**src/rtl/mem_io_responder_pkg.sv**
```systemverilog
// Memory map constants and timer register layout shared by the responder and its timer.
package mem_map_pkg;
    localparam logic [15:0] LED_ADDR_DEF = 16'h1000;
    localparam logic [15:0] TMR_BASE_DEF = 16'h2000;
    localparam logic [15:0] SW_ADDR_DEF  = 16'h3000;

    localparam logic [1:0] TMR_OFF_LOAD  = 2'd0;
    localparam logic [1:0] TMR_OFF_CTRL  = 2'd1;
    localparam logic [1:0] TMR_OFF_COUNT = 2'd2;
    localparam logic [1:0] TMR_OFF_STAT  = 2'd3;

    localparam int CTRL_EN   = 0;
    localparam int CTRL_AUTO = 1;
    localparam int STAT_EXP  = 0;

    typedef enum logic [1:0] {
        TK_HOLD,
        TK_DEC,
        TK_EXPIRE
    } tick_e;
endpackage

```
**src/rtl/mem_io_responder_if.sv**
```systemverilog
// Processor-side bus: word address, write data, write strobe and registered read data.
interface mem_io_responder_if;
    logic [15:0] ADDR;
    logic [15:0] DOUT;
    logic        W;
    logic [15:0] DIN;

    modport master (output ADDR, output DOUT, output W, input DIN);
    modport slave  (input ADDR, input DOUT, input W, output DIN);
endinterface

```
**src/rtl/mem_io_responder_timer16.sv**
```systemverilog
// 16-bit down-counting timer: LOAD/CTRL/COUNT/STATUS registers with one-shot and auto-reload modes.
module timer16
    import mem_map_pkg::*;
(
    input  logic        clk,
    input  logic        rst,
    input  logic [1:0]  i_off,
    input  logic        i_wr,
    input  logic [15:0] i_wdata,
    output logic [15:0] o_rdata,
    output logic        o_irq
);
    logic [15:0] r_load, r_count;
    logic        r_en, r_auto, r_exp;
    logic [15:0] w_load_n, w_count_n;
    logic        w_en_n, w_auto_n, w_exp_n;
    logic        w_wr_load, w_wr_ctrl, w_wr_stat;
    tick_e       w_tick;

    assign w_wr_load = i_wr && (i_off == TMR_OFF_LOAD);
    assign w_wr_ctrl = i_wr && (i_off == TMR_OFF_CTRL);
    assign w_wr_stat = i_wr && (i_off == TMR_OFF_STAT);

    // A LOAD write replaces this cycle's tick entirely.
    always_comb begin
        w_tick = TK_HOLD;
        if (r_en && !w_wr_load)
            w_tick = (r_count > 16'd1) ? TK_DEC : TK_EXPIRE;
    end

    always_comb begin
        w_load_n  = r_load;
        w_count_n = r_count;
        w_en_n    = r_en;
        w_auto_n  = r_auto;
        w_exp_n   = r_exp;
        case (w_tick)
            TK_DEC:    w_count_n = r_count - 16'd1;
            TK_EXPIRE: begin
                w_count_n = (r_count == 16'd0 && r_auto) ? r_load : 16'd0;
                if (!r_auto)
                    w_en_n = 1'b0;
            end
            default:   ;
        endcase
        if (w_wr_load) begin
            w_load_n  = i_wdata;
            w_count_n = i_wdata;
        end
        if (w_wr_ctrl) begin
            w_en_n   = i_wdata[CTRL_EN];
            w_auto_n = i_wdata[CTRL_AUTO];
        end
        if (w_wr_stat && i_wdata[STAT_EXP])
            w_exp_n = 1'b0;
        if (w_tick == TK_EXPIRE)
            w_exp_n = 1'b1;
    end

    always_ff @(posedge clk or posedge rst) begin
        if (rst) begin
            r_load  <= 16'd0;
            r_count <= 16'd0;
            r_en    <= 1'b0;
            r_auto  <= 1'b0;
            r_exp   <= 1'b0;
        end else begin
            r_load  <= w_load_n;
            r_count <= w_count_n;
            r_en    <= w_en_n;
            r_auto  <= w_auto_n;
            r_exp   <= w_exp_n;
        end
    end

    always_comb begin
        o_rdata = 16'h0000;
        case (i_off)
            TMR_OFF_LOAD:  o_rdata = r_load;
            TMR_OFF_CTRL:  o_rdata = {14'd0, r_auto, r_en};
            TMR_OFF_COUNT: o_rdata = r_count;
            TMR_OFF_STAT:  o_rdata = {15'd0, r_exp};
            default:       o_rdata = 16'h0000;
        endcase
    end

    assign o_irq = r_exp;
endmodule

```
**src/rtl/mem_io_responder.sv**
```systemverilog
// Memory-side responder: RAM, LED register, synchronised switches and timer behind one
// registered read port with fixed 1-cycle latency and read-first semantics.
module mem_io_responder
    import mem_map_pkg::*;
#(
    parameter int          RAM_AW   = 7,
    parameter logic [15:0] LED_ADDR = LED_ADDR_DEF,
    parameter logic [15:0] TMR_BASE = TMR_BASE_DEF,
    parameter logic [15:0] SW_ADDR  = SW_ADDR_DEF
) (
    input  logic                clock,
    input  logic                resetN,
    mem_io_responder_if.slave   bus,
    input  logic [9:0]          SW,
    output logic [9:0]          LEDR,
    output logic                tmr_irq
);
    localparam int RAM_DEPTH = 2 ** RAM_AW;

    logic [15:0] r_ram [RAM_DEPTH];
    logic [15:0] r_din;
    logic [9:0]  r_led, r_sw_s1, r_sw_s2;
    logic        w_ram_hit, w_led_hit, w_sw_hit, w_tmr_hit;
    logic [15:0] w_tmr_off, w_ram_rd, w_tmr_rdata, w_rdata;

    assign w_tmr_off = bus.ADDR - TMR_BASE;
    assign w_ram_hit = (bus.ADDR[15:RAM_AW] == '0);
    assign w_led_hit = (bus.ADDR == LED_ADDR);
    assign w_sw_hit  = (bus.ADDR == SW_ADDR);
    assign w_tmr_hit = (w_tmr_off[15:2] == 14'd0);

    // RAM contents survive reset; only the write port is clocked here.
    always_ff @(posedge clock) begin
        if (bus.W && w_ram_hit)
            r_ram[bus.ADDR[RAM_AW-1:0]] <= bus.DOUT;
    end
    assign w_ram_rd = r_ram[bus.ADDR[RAM_AW-1:0]];

    timer16 u_timer (
        .clk     (clock),
        .rst     (resetN),
        .i_off   (w_tmr_off[1:0]),
        .i_wr    (bus.W && w_tmr_hit && !w_ram_hit),
        .i_wdata (bus.DOUT),
        .o_rdata (w_tmr_rdata),
        .o_irq   (tmr_irq)
    );

    always_comb begin
        w_rdata = 16'h0000;
        if (w_ram_hit)      w_rdata = w_ram_rd;
        else if (w_led_hit) w_rdata = {6'd0, r_led};
        else if (w_sw_hit)  w_rdata = {6'd0, r_sw_s2};
        else if (w_tmr_hit) w_rdata = w_tmr_rdata;
    end

    always_ff @(posedge clock or posedge resetN) begin
        if (resetN) begin
            r_din   <= 16'h0000;
            r_led   <= 10'd0;
            r_sw_s1 <= 10'd0;
            r_sw_s2 <= 10'd0;
        end else begin
            r_din   <= w_rdata;
            r_sw_s1 <= SW;
            r_sw_s2 <= r_sw_s1;
            if (bus.W && w_led_hit && !w_ram_hit)
                r_led <= bus.DOUT[9:0];
        end
    end

    assign bus.DIN = r_din;
    assign LEDR    = r_led;
endmodule

```
**src/flat_wrapper.sv**
```systemverilog
// flat-port wrapper written by rule: the top's interface ports become plain ports
module mem_io_responder_flat import mem_map_pkg::*;
#(
    parameter int          RAM_AW   = 7,
    parameter logic [15:0] LED_ADDR = LED_ADDR_DEF,
    parameter logic [15:0] TMR_BASE = TMR_BASE_DEF,
    parameter logic [15:0] SW_ADDR  = SW_ADDR_DEF
)
  (clock, resetN, SW, LEDR, tmr_irq, bus_ADDR, bus_DOUT, bus_W, bus_DIN);
  mem_io_responder_if bus_i ();
  input  logic clock;
  input  logic resetN;
  input  logic [9:0] SW;
  output logic [9:0] LEDR;
  output logic tmr_irq;
  input wire logic [$bits(bus_i.ADDR)-1:0] bus_ADDR;
  input wire logic [$bits(bus_i.DOUT)-1:0] bus_DOUT;
  input wire logic [$bits(bus_i.W)-1:0] bus_W;
  output wire logic [$bits(bus_i.DIN)-1:0] bus_DIN;
  assign bus_i.ADDR = bus_ADDR;
  assign bus_i.DOUT = bus_DOUT;
  assign bus_i.W = bus_W;
  assign bus_DIN = bus_i.DIN;
  mem_io_responder #(.RAM_AW(RAM_AW), .LED_ADDR(LED_ADDR), .TMR_BASE(TMR_BASE), .SW_ADDR(SW_ADDR)) u_core (.clock(clock), .resetN(resetN), .bus(bus_i), .SW(SW), .LEDR(LEDR), .tmr_irq(tmr_irq));
endmodule
```
**config.mk**
```make
export PLATFORM = asap7
export DESIGN_NAME = mem_io_responder_flat
export DESIGN_NICKNAME = d
export VERILOG_FILES = /design/src/rtl/mem_io_responder_pkg.sv /design/src/rtl/mem_io_responder_if.sv /design/src/rtl/mem_io_responder_timer16.sv /design/src/rtl/mem_io_responder.sv /design/src/flat_wrapper.sv
export SDC_FILE = /design/constraint.sdc
export NUM_CORES = 2
export LEC_CHECK = 0
export CORE_MARGIN = 1
export CORE_UTILIZATION = 57
export CORNER = BC
export DETAILED_ROUTE_END_ITERATION = 7
export DONT_BUFFER_PORTS = 1
export PLACE_DENSITY = 0.84
export SYNTH_ARGS = -nofsm -noshare
export SYNTH_HDL_FRONTEND = slang
export SYNTH_SLANG_ARGS = --single-unit
```
**constraint.sdc**
```tcl
# times in ps, capacitances in fF
create_clock -name clock -period 240 [get_ports clock]
set_clock_uncertainty 10 [all_clocks]
set_input_delay 24 -clock clock [delete_from_list [all_inputs] [get_ports clock]]
set_output_delay 24 -clock clock [all_outputs]
set_load 2 [all_outputs]
```
After elaboration in Yosys (flattened, before gate mapping)
Memory sizes are Yosys's and may differ from the RTL's. Cells that the tools add are included.

Add/sub/neg operators: 2. $lt $le $gt $ge: 1. Equal/unequal tests: 8. Muxes and demuxes: 17. Reductions and logical operators: 21.

Operators with widths (number): $mux 16 (6); $pmux 16 s4 (1); $pmux 16 s2 (1); $eq 16x13->1 const B (1); $eq 16x14->1 const B (1); $gt 16x1->1 const B (1); $logic_not 16->1 (1); $sub 16x1->16 const B (1); $sub 16x14->16 const B (1); $logic_not 14->1 (1); $logic_and 1x1->1 (11); $logic_not 9->1 (1); $mux 1 (7); $eq 2x2->1 const B (3); $eq 2x1->1 const B (2); $mux 2 (2); $reduce_bool 2->1 (2); $reduce_bool 3->1 (1); $logic_not 1->1 (2); $logic_not 2->1 (1); $ne 2x1->1 const B (1); $reduce_and 2->1 (1).

Flip-flop bits (word level): 81. RAM bits: 2048. Input port bits: 45. Output and inout bits: 27. Logic and storage cells: 59. Memories kept: 1.

Memory list: u_core.r_ram (words 128, width 16, rd ports 1, clocked after memory_dff 0, wr ports 1, RTL line mem_io_responder.sv:20) `logic [15:0] r_ram [RAM_DEPTH];`.

Depth between registers and ports, before layout
Word-level depth: 11. Gate-level depth with buffers: 12. Mapped depth without buffers: 7.

Hierarchy
From an unflattened synthesis, not the netlist that was laid out.

Cell total of the unflattened synthesis: 11406. Area, all modules: 1447.604 um2.

Modules (own cells, without submodules): mem_io_responder (instances 1, cells each 11141, area an instance 1411.082 um2); timer16 (instances 1, cells each 265, area an instance 36.523 um2).

Worst setup path after synthesis
OpenSTA, ideal clock, no wires.

Kind: in2reg. Start point: in bus_ADDR[0]. End point: mem u_core.r_ram[31][4]. Data arrival time: 227.9 ps. Required time: 214.9 ps. Setup slack: -12.9 ps. Stages on the path: 11. Cells stage by stage: BUFx4f > BUFx3 > BUFx4f > BUFx3 > AND3x1 > BUFx3 > BUFx3 > NAND2x1 > BUFx3 > NAND2x1 > OA21x2.

RTL lines: start: declaration (RTL line flat_wrapper.sv:16) `input wire logic [$bits(bus_i.ADDR)-1:0] bus_ADDR;`; end: declaration (RTL line mem_io_responder.sv:20).

Straight into the memory's write port.

Worst setup path after layout
Start point: in bus_ADDR[2]. End point: reg u_core.r_din[8] (netlist: u_core.bus.DIN[8]).

Cells in the longest elaborated chain, start to end: 6. Elaborated cells between the ends (all ways): 9. Classes of those cells: add/sub (1); eq/ne (2); mux (4); reduce/logical (1); memory (1).

Ends and longest elaborated chain: $sub 16x14->16 (RTL line mem_io_responder.sv:26) `assign w_tmr_off = bus.ADDR - TMR_BASE;`; $logic_not 14->1 (RTL line mem_io_responder.sv:30) `assign w_tmr_hit = (w_tmr_off[15:2] == 14'd0);`; $mux 16 (RTL line mem_io_responder.sv:54) `else if (w_tmr_hit) w_rdata = w_tmr_rdata;`; $mux 16 (RTL line mem_io_responder.sv:53) `else if (w_sw_hit) w_rdata = {6'd0, r_sw_s2};`; $mux 16 (RTL line mem_io_responder.sv:52) `else if (w_led_hit) w_rdata = {6'd0, r_led};`; $mux 16 (*) (RTL line mem_io_responder.sv:51) `if (w_ram_hit) w_rdata = w_ram_rd;`; net u_core.w_rdata[8] (RTL line mem_io_responder.sv:24) `logic [15:0] w_tmr_off, w_ram_rd, w_tmr_rdata, w_rdata;`; end signal: assignment (RTL line mem_io_responder.sv:64) `r_din <= w_rdata;`; end: declaration (RTL line mem_io_responder.sv:21) `logic [15:0] r_din;`.

Mark *: on every way through the listed nets, which the timed path passes. The rest lies on a longest branch. A chain may end at the register's enable or synchronous reset.

==> impl_metrics.tcl <==
set metrics [dict create \
    drtPass1Iterations 5 \
    drive_above_1_share_pct 41.3 \
    cts_tree "done" \
    grt_max_degree 121 \
    route.final.wire_length_um 43500 \
    ir_worst_vdd_mv 11.2 \
    hold_path_class "in -> reg" \
    cp_data_required_time_ps 309 \
    yosysUniqueCellTypes 46 \
    nNetsFinal 11490 \
    grt_pass1_vias 95577 \
    grt_util_all_layers_pct 17.8 \
    syn_to_final_growth_pct 9.87 \
    grt_pass1_wl_um 60600 \
    async_reset_ff_share_pct 3.80 \
    worst-slew-pin-transition_ps 343 \
    hp-start "bus_DOUT[13]" \
    clkTransAtPathRegs_ps 15 \
    ys_seq_area_share_pct 42.8 \
    clkSinkCount 2129 \
    holdWs_ps 4.96 \
    stdcell_area_sq_mm 0.00161 \
    violations "max-slew violations, negative setup slack" \
    rr_endpoint "u_core.u_timer.r_count[7]" \
    final_antenna_net_count 0 \
    drt_iter0_markers 3077 \
    portBuffers 0 \
    dpl.hpwl_um 26300 \
    reg2reg_depth 7 \
    clock.fmax_mhz 3120 \
    finalSetupViolCount 1876 \
    worstSetupStartpointType "input port" \
    insertion_delay_ps 95 \
    finalWorstSetupSlack_ps -80.8 \
    power_per_cell_area_mw_per_mm2 17300 \
    htree_levels 3 \
    slew-limit-headroom_pct -7.08 \
    ys_ff_latch 2129 \
    period_minus_slack_ps 321 \
    die_area_sq_mm 0.00278 \
    critPathCaptureType "register" \
    ios 72 \
    clock_path_buffers 3 \
    vias 110655 \
    die_y_um 52.7 \
    reg2reg_slack_ps 1 \
    dpl-instance-area_sq_mm 0.00151 \
    cts-root-buf "BUFx16f" \
    drt-vias-per-instance 9.15 \
    rows 187 \
    synthCells 11109 \
    core_sq_mm 0.00256 \
    antenna_cells 0 \
    synth_top_flop_cell "DFFHQNx1" \
    crit_type "in -> reg" \
    p_leak_nw 1210 \
    finalHoldViolCount 0 \
    dieWidth_um 52.7 \
    worst-path-max-fanout 76 \
    final-max-slew-violation-count 112 \
    routedWlPerCell_um 3.60 \
    whs_endpoint "u_core.r_ram[114][13]" \
    drv_cap 0 \
    place_congestion 0.636 \
    drc_errors 0 \
    fin_crit_sh_pct 134 \
    crit_start "bus_ADDR[2]" \
    whs_path_depth 2 \
    start_util_pct 57.3 \
    status "finished, violations left" \
    avgSynthCellArea_sq_um 0.132 \
    synthesis.area_sq_mm 0.00147 \
    cp.arrival_ps 390 \
    cts_buffers 105 \
    ys_warn_count 1 \
    rsz0062_at_grt "yes" \
    grt_overflow_total 0 \
    fin_util_pct 63.0 \
    worstReg2RegStart "u_core.u_timer.r_count[2]" \
]
[per-stage QoR]
step,setup slack [ps],TNS (ps),cells,power (mW)
floorplan,-9.86,-1580,11189,15.5
global placement,-307,-205939,11536,15.8
detailed placement,-309,-202802,11536,15.8
CTS,0.426,0,12022,27.6
global route,-47.5,-31040,12095,28.2
finish,-80.8,-90060,12095,27.9
[how the worst max path moves through the flow]
stage / to / slack (ps) / cells past startpoint
finish: u_core.bus.DIN[8] / -81 / 11
global placement: u_core.bus.DIN[11] / -307 / 9
floorplan: u_core.r_ram[1][10] / -10 / 9
detailed placement: u_core.bus.DIN[11] / -309 / 9
global route: u_core.bus.DIN[8] / -48 / 11
CTS: u_core.bus.DIN[9] / 0.4 / 9
[metal layers]
metal,GRT usage [%],up-vias,wire length [um]
M1,-,38241,-
M2,38.1,59809,12000
M3,35.5,11293,20400
M4,7.55,1208,8590
M5,5.77,86,2270
M6,0.449,18,178
M7,0.350,-,76
[sequential cells by signal, indices dropped and copies added (netlist names)]
register                count
u_core.u_timer.r_load      16
u_core.bus.DIN             16
u_core.r_sw_s1             10
u_core.r_ram             2048
u_core.u_timer.r_auto       1
u_core.r_sw_s2             10
u_core.u_timer.r_en         1
u_core.LEDR                10
u_core.u_timer.o_irq        1
u_core.u_timer.r_count     16
[area by class of cell]
class | count | area (sq um)
sequential | 2129 | 628
clock buffer | 162 | 56.0
timing repair buffer | 1271 | 147
inverter | 772 | 34.0
tie | 81 | 3.54
fill | 10783 | 947
multi-input combinational | 7085 | 721
tap | 563 | 16.4
clock inverter | 32 | 3.83
[cell usage in the layout (no fill, tap or decap), types with 115 or more instances in the layout]
cell type / n
OR2x2: 136
AO222x2: 126
AND2x2: 203
OR3x1: 268
NAND2x1: 1968
INVx1: 767
BUFx6f: 417
OA21x2: 2021
OA211x2: 436
NOR2x1: 232
BUFx3: 524
BUFx2: 260
BUFx24: 115
DFFHQNx1: 2048
AO21x1: 792
[timing repair]
| action | 4_1_cts | 5_1_grt |
|---|---|---|
| hold endpoints to repair | 1824 | 22 |
| setup buffers | 6 | 43 |
| hold buffers | 264 | 6 |
| pin swaps | 30 | 25 |
| endpoints found under the setup margin | 738 | 908 |
| cloned | 22 | 20 |
[cells by family (layout without fill, tap and decap cells)]
family                 after synthesis  in the layout  share of synthesized area [%]
AO/OA/AOI/OAI                     4060           4060                           30.7
XOR/XNOR                            11             11                          0.120
AND/OR/NAND/NOR                   3013           3014                           18.2
flip-flops                        2129           2129                           42.8
buffers and inverters             1895           2237                           8.19
other                                1             81                        0.00298
[Yosys cell counts, types with 3 or more instances]
cell         instances  area, sq um
AND2x2             211         18.5
AND2x4               3        0.437
AND3x1              57         4.99
AND4x1              21         2.14
AND5x1               3        0.350
AO211x2              4        0.933
AO21x1             792         69.3
AO221x1             26         3.79
AO222x2            126         22.0
AO22x1              64         8.40
AO31x2              37         8.63
AO32x1              15         1.75
AOI211x1             4        0.700
AOI21x1             77         8.98
AOI22x1             40         5.83
BUFx2              871         63.5
BUFx3              235         20.6
BUFx4f              11         1.28
BUFx6f               6        0.875
DFFASRHQNx1         81         30.7
DFFHQNx1          2048          597
INVx1              769         33.6
INVx2                3        0.175
NAND2x1           1992          174
NAND2x2             21         3.06
NOR2x1             232         20.3
OA211x2            436         50.9
OA21x2            2021          206
OA222x2             11         1.92
OA22x2              20         2.92
OA31x2              62         13.6
OA33x2             111         16.2
OAI21x1            110         12.8
OAI22x1            104         15.2
OR2x2              137         12.0
OR3x1              300         26.2
OR4x1               28         2.86
OR5x1                3        0.350
XNOR2x2              5        0.802
XOR2x2               6        0.962
[power by group]
group / switching [mW] / leakage, nW / internal [mW]
logic: 1.54 / 873 / 1.12
registers: 0.0227 / 283 / 13.2
clock network: 4.97 / 59.7 / 7.05
total: 6.54 / 1210 / 21.4
[worst max-delay path, cell delays in order]
cell and delay [ps]:
BUFx24 58, BUFx12f 19, INVx3 8, BUFx12f 15, BUFx12f 21, OA21x2 22, OA222x2 26, OAI22x1 16
OA31x2 21, OR4x1 27, AO221x1 22
(Power assumes the default switching activity.)
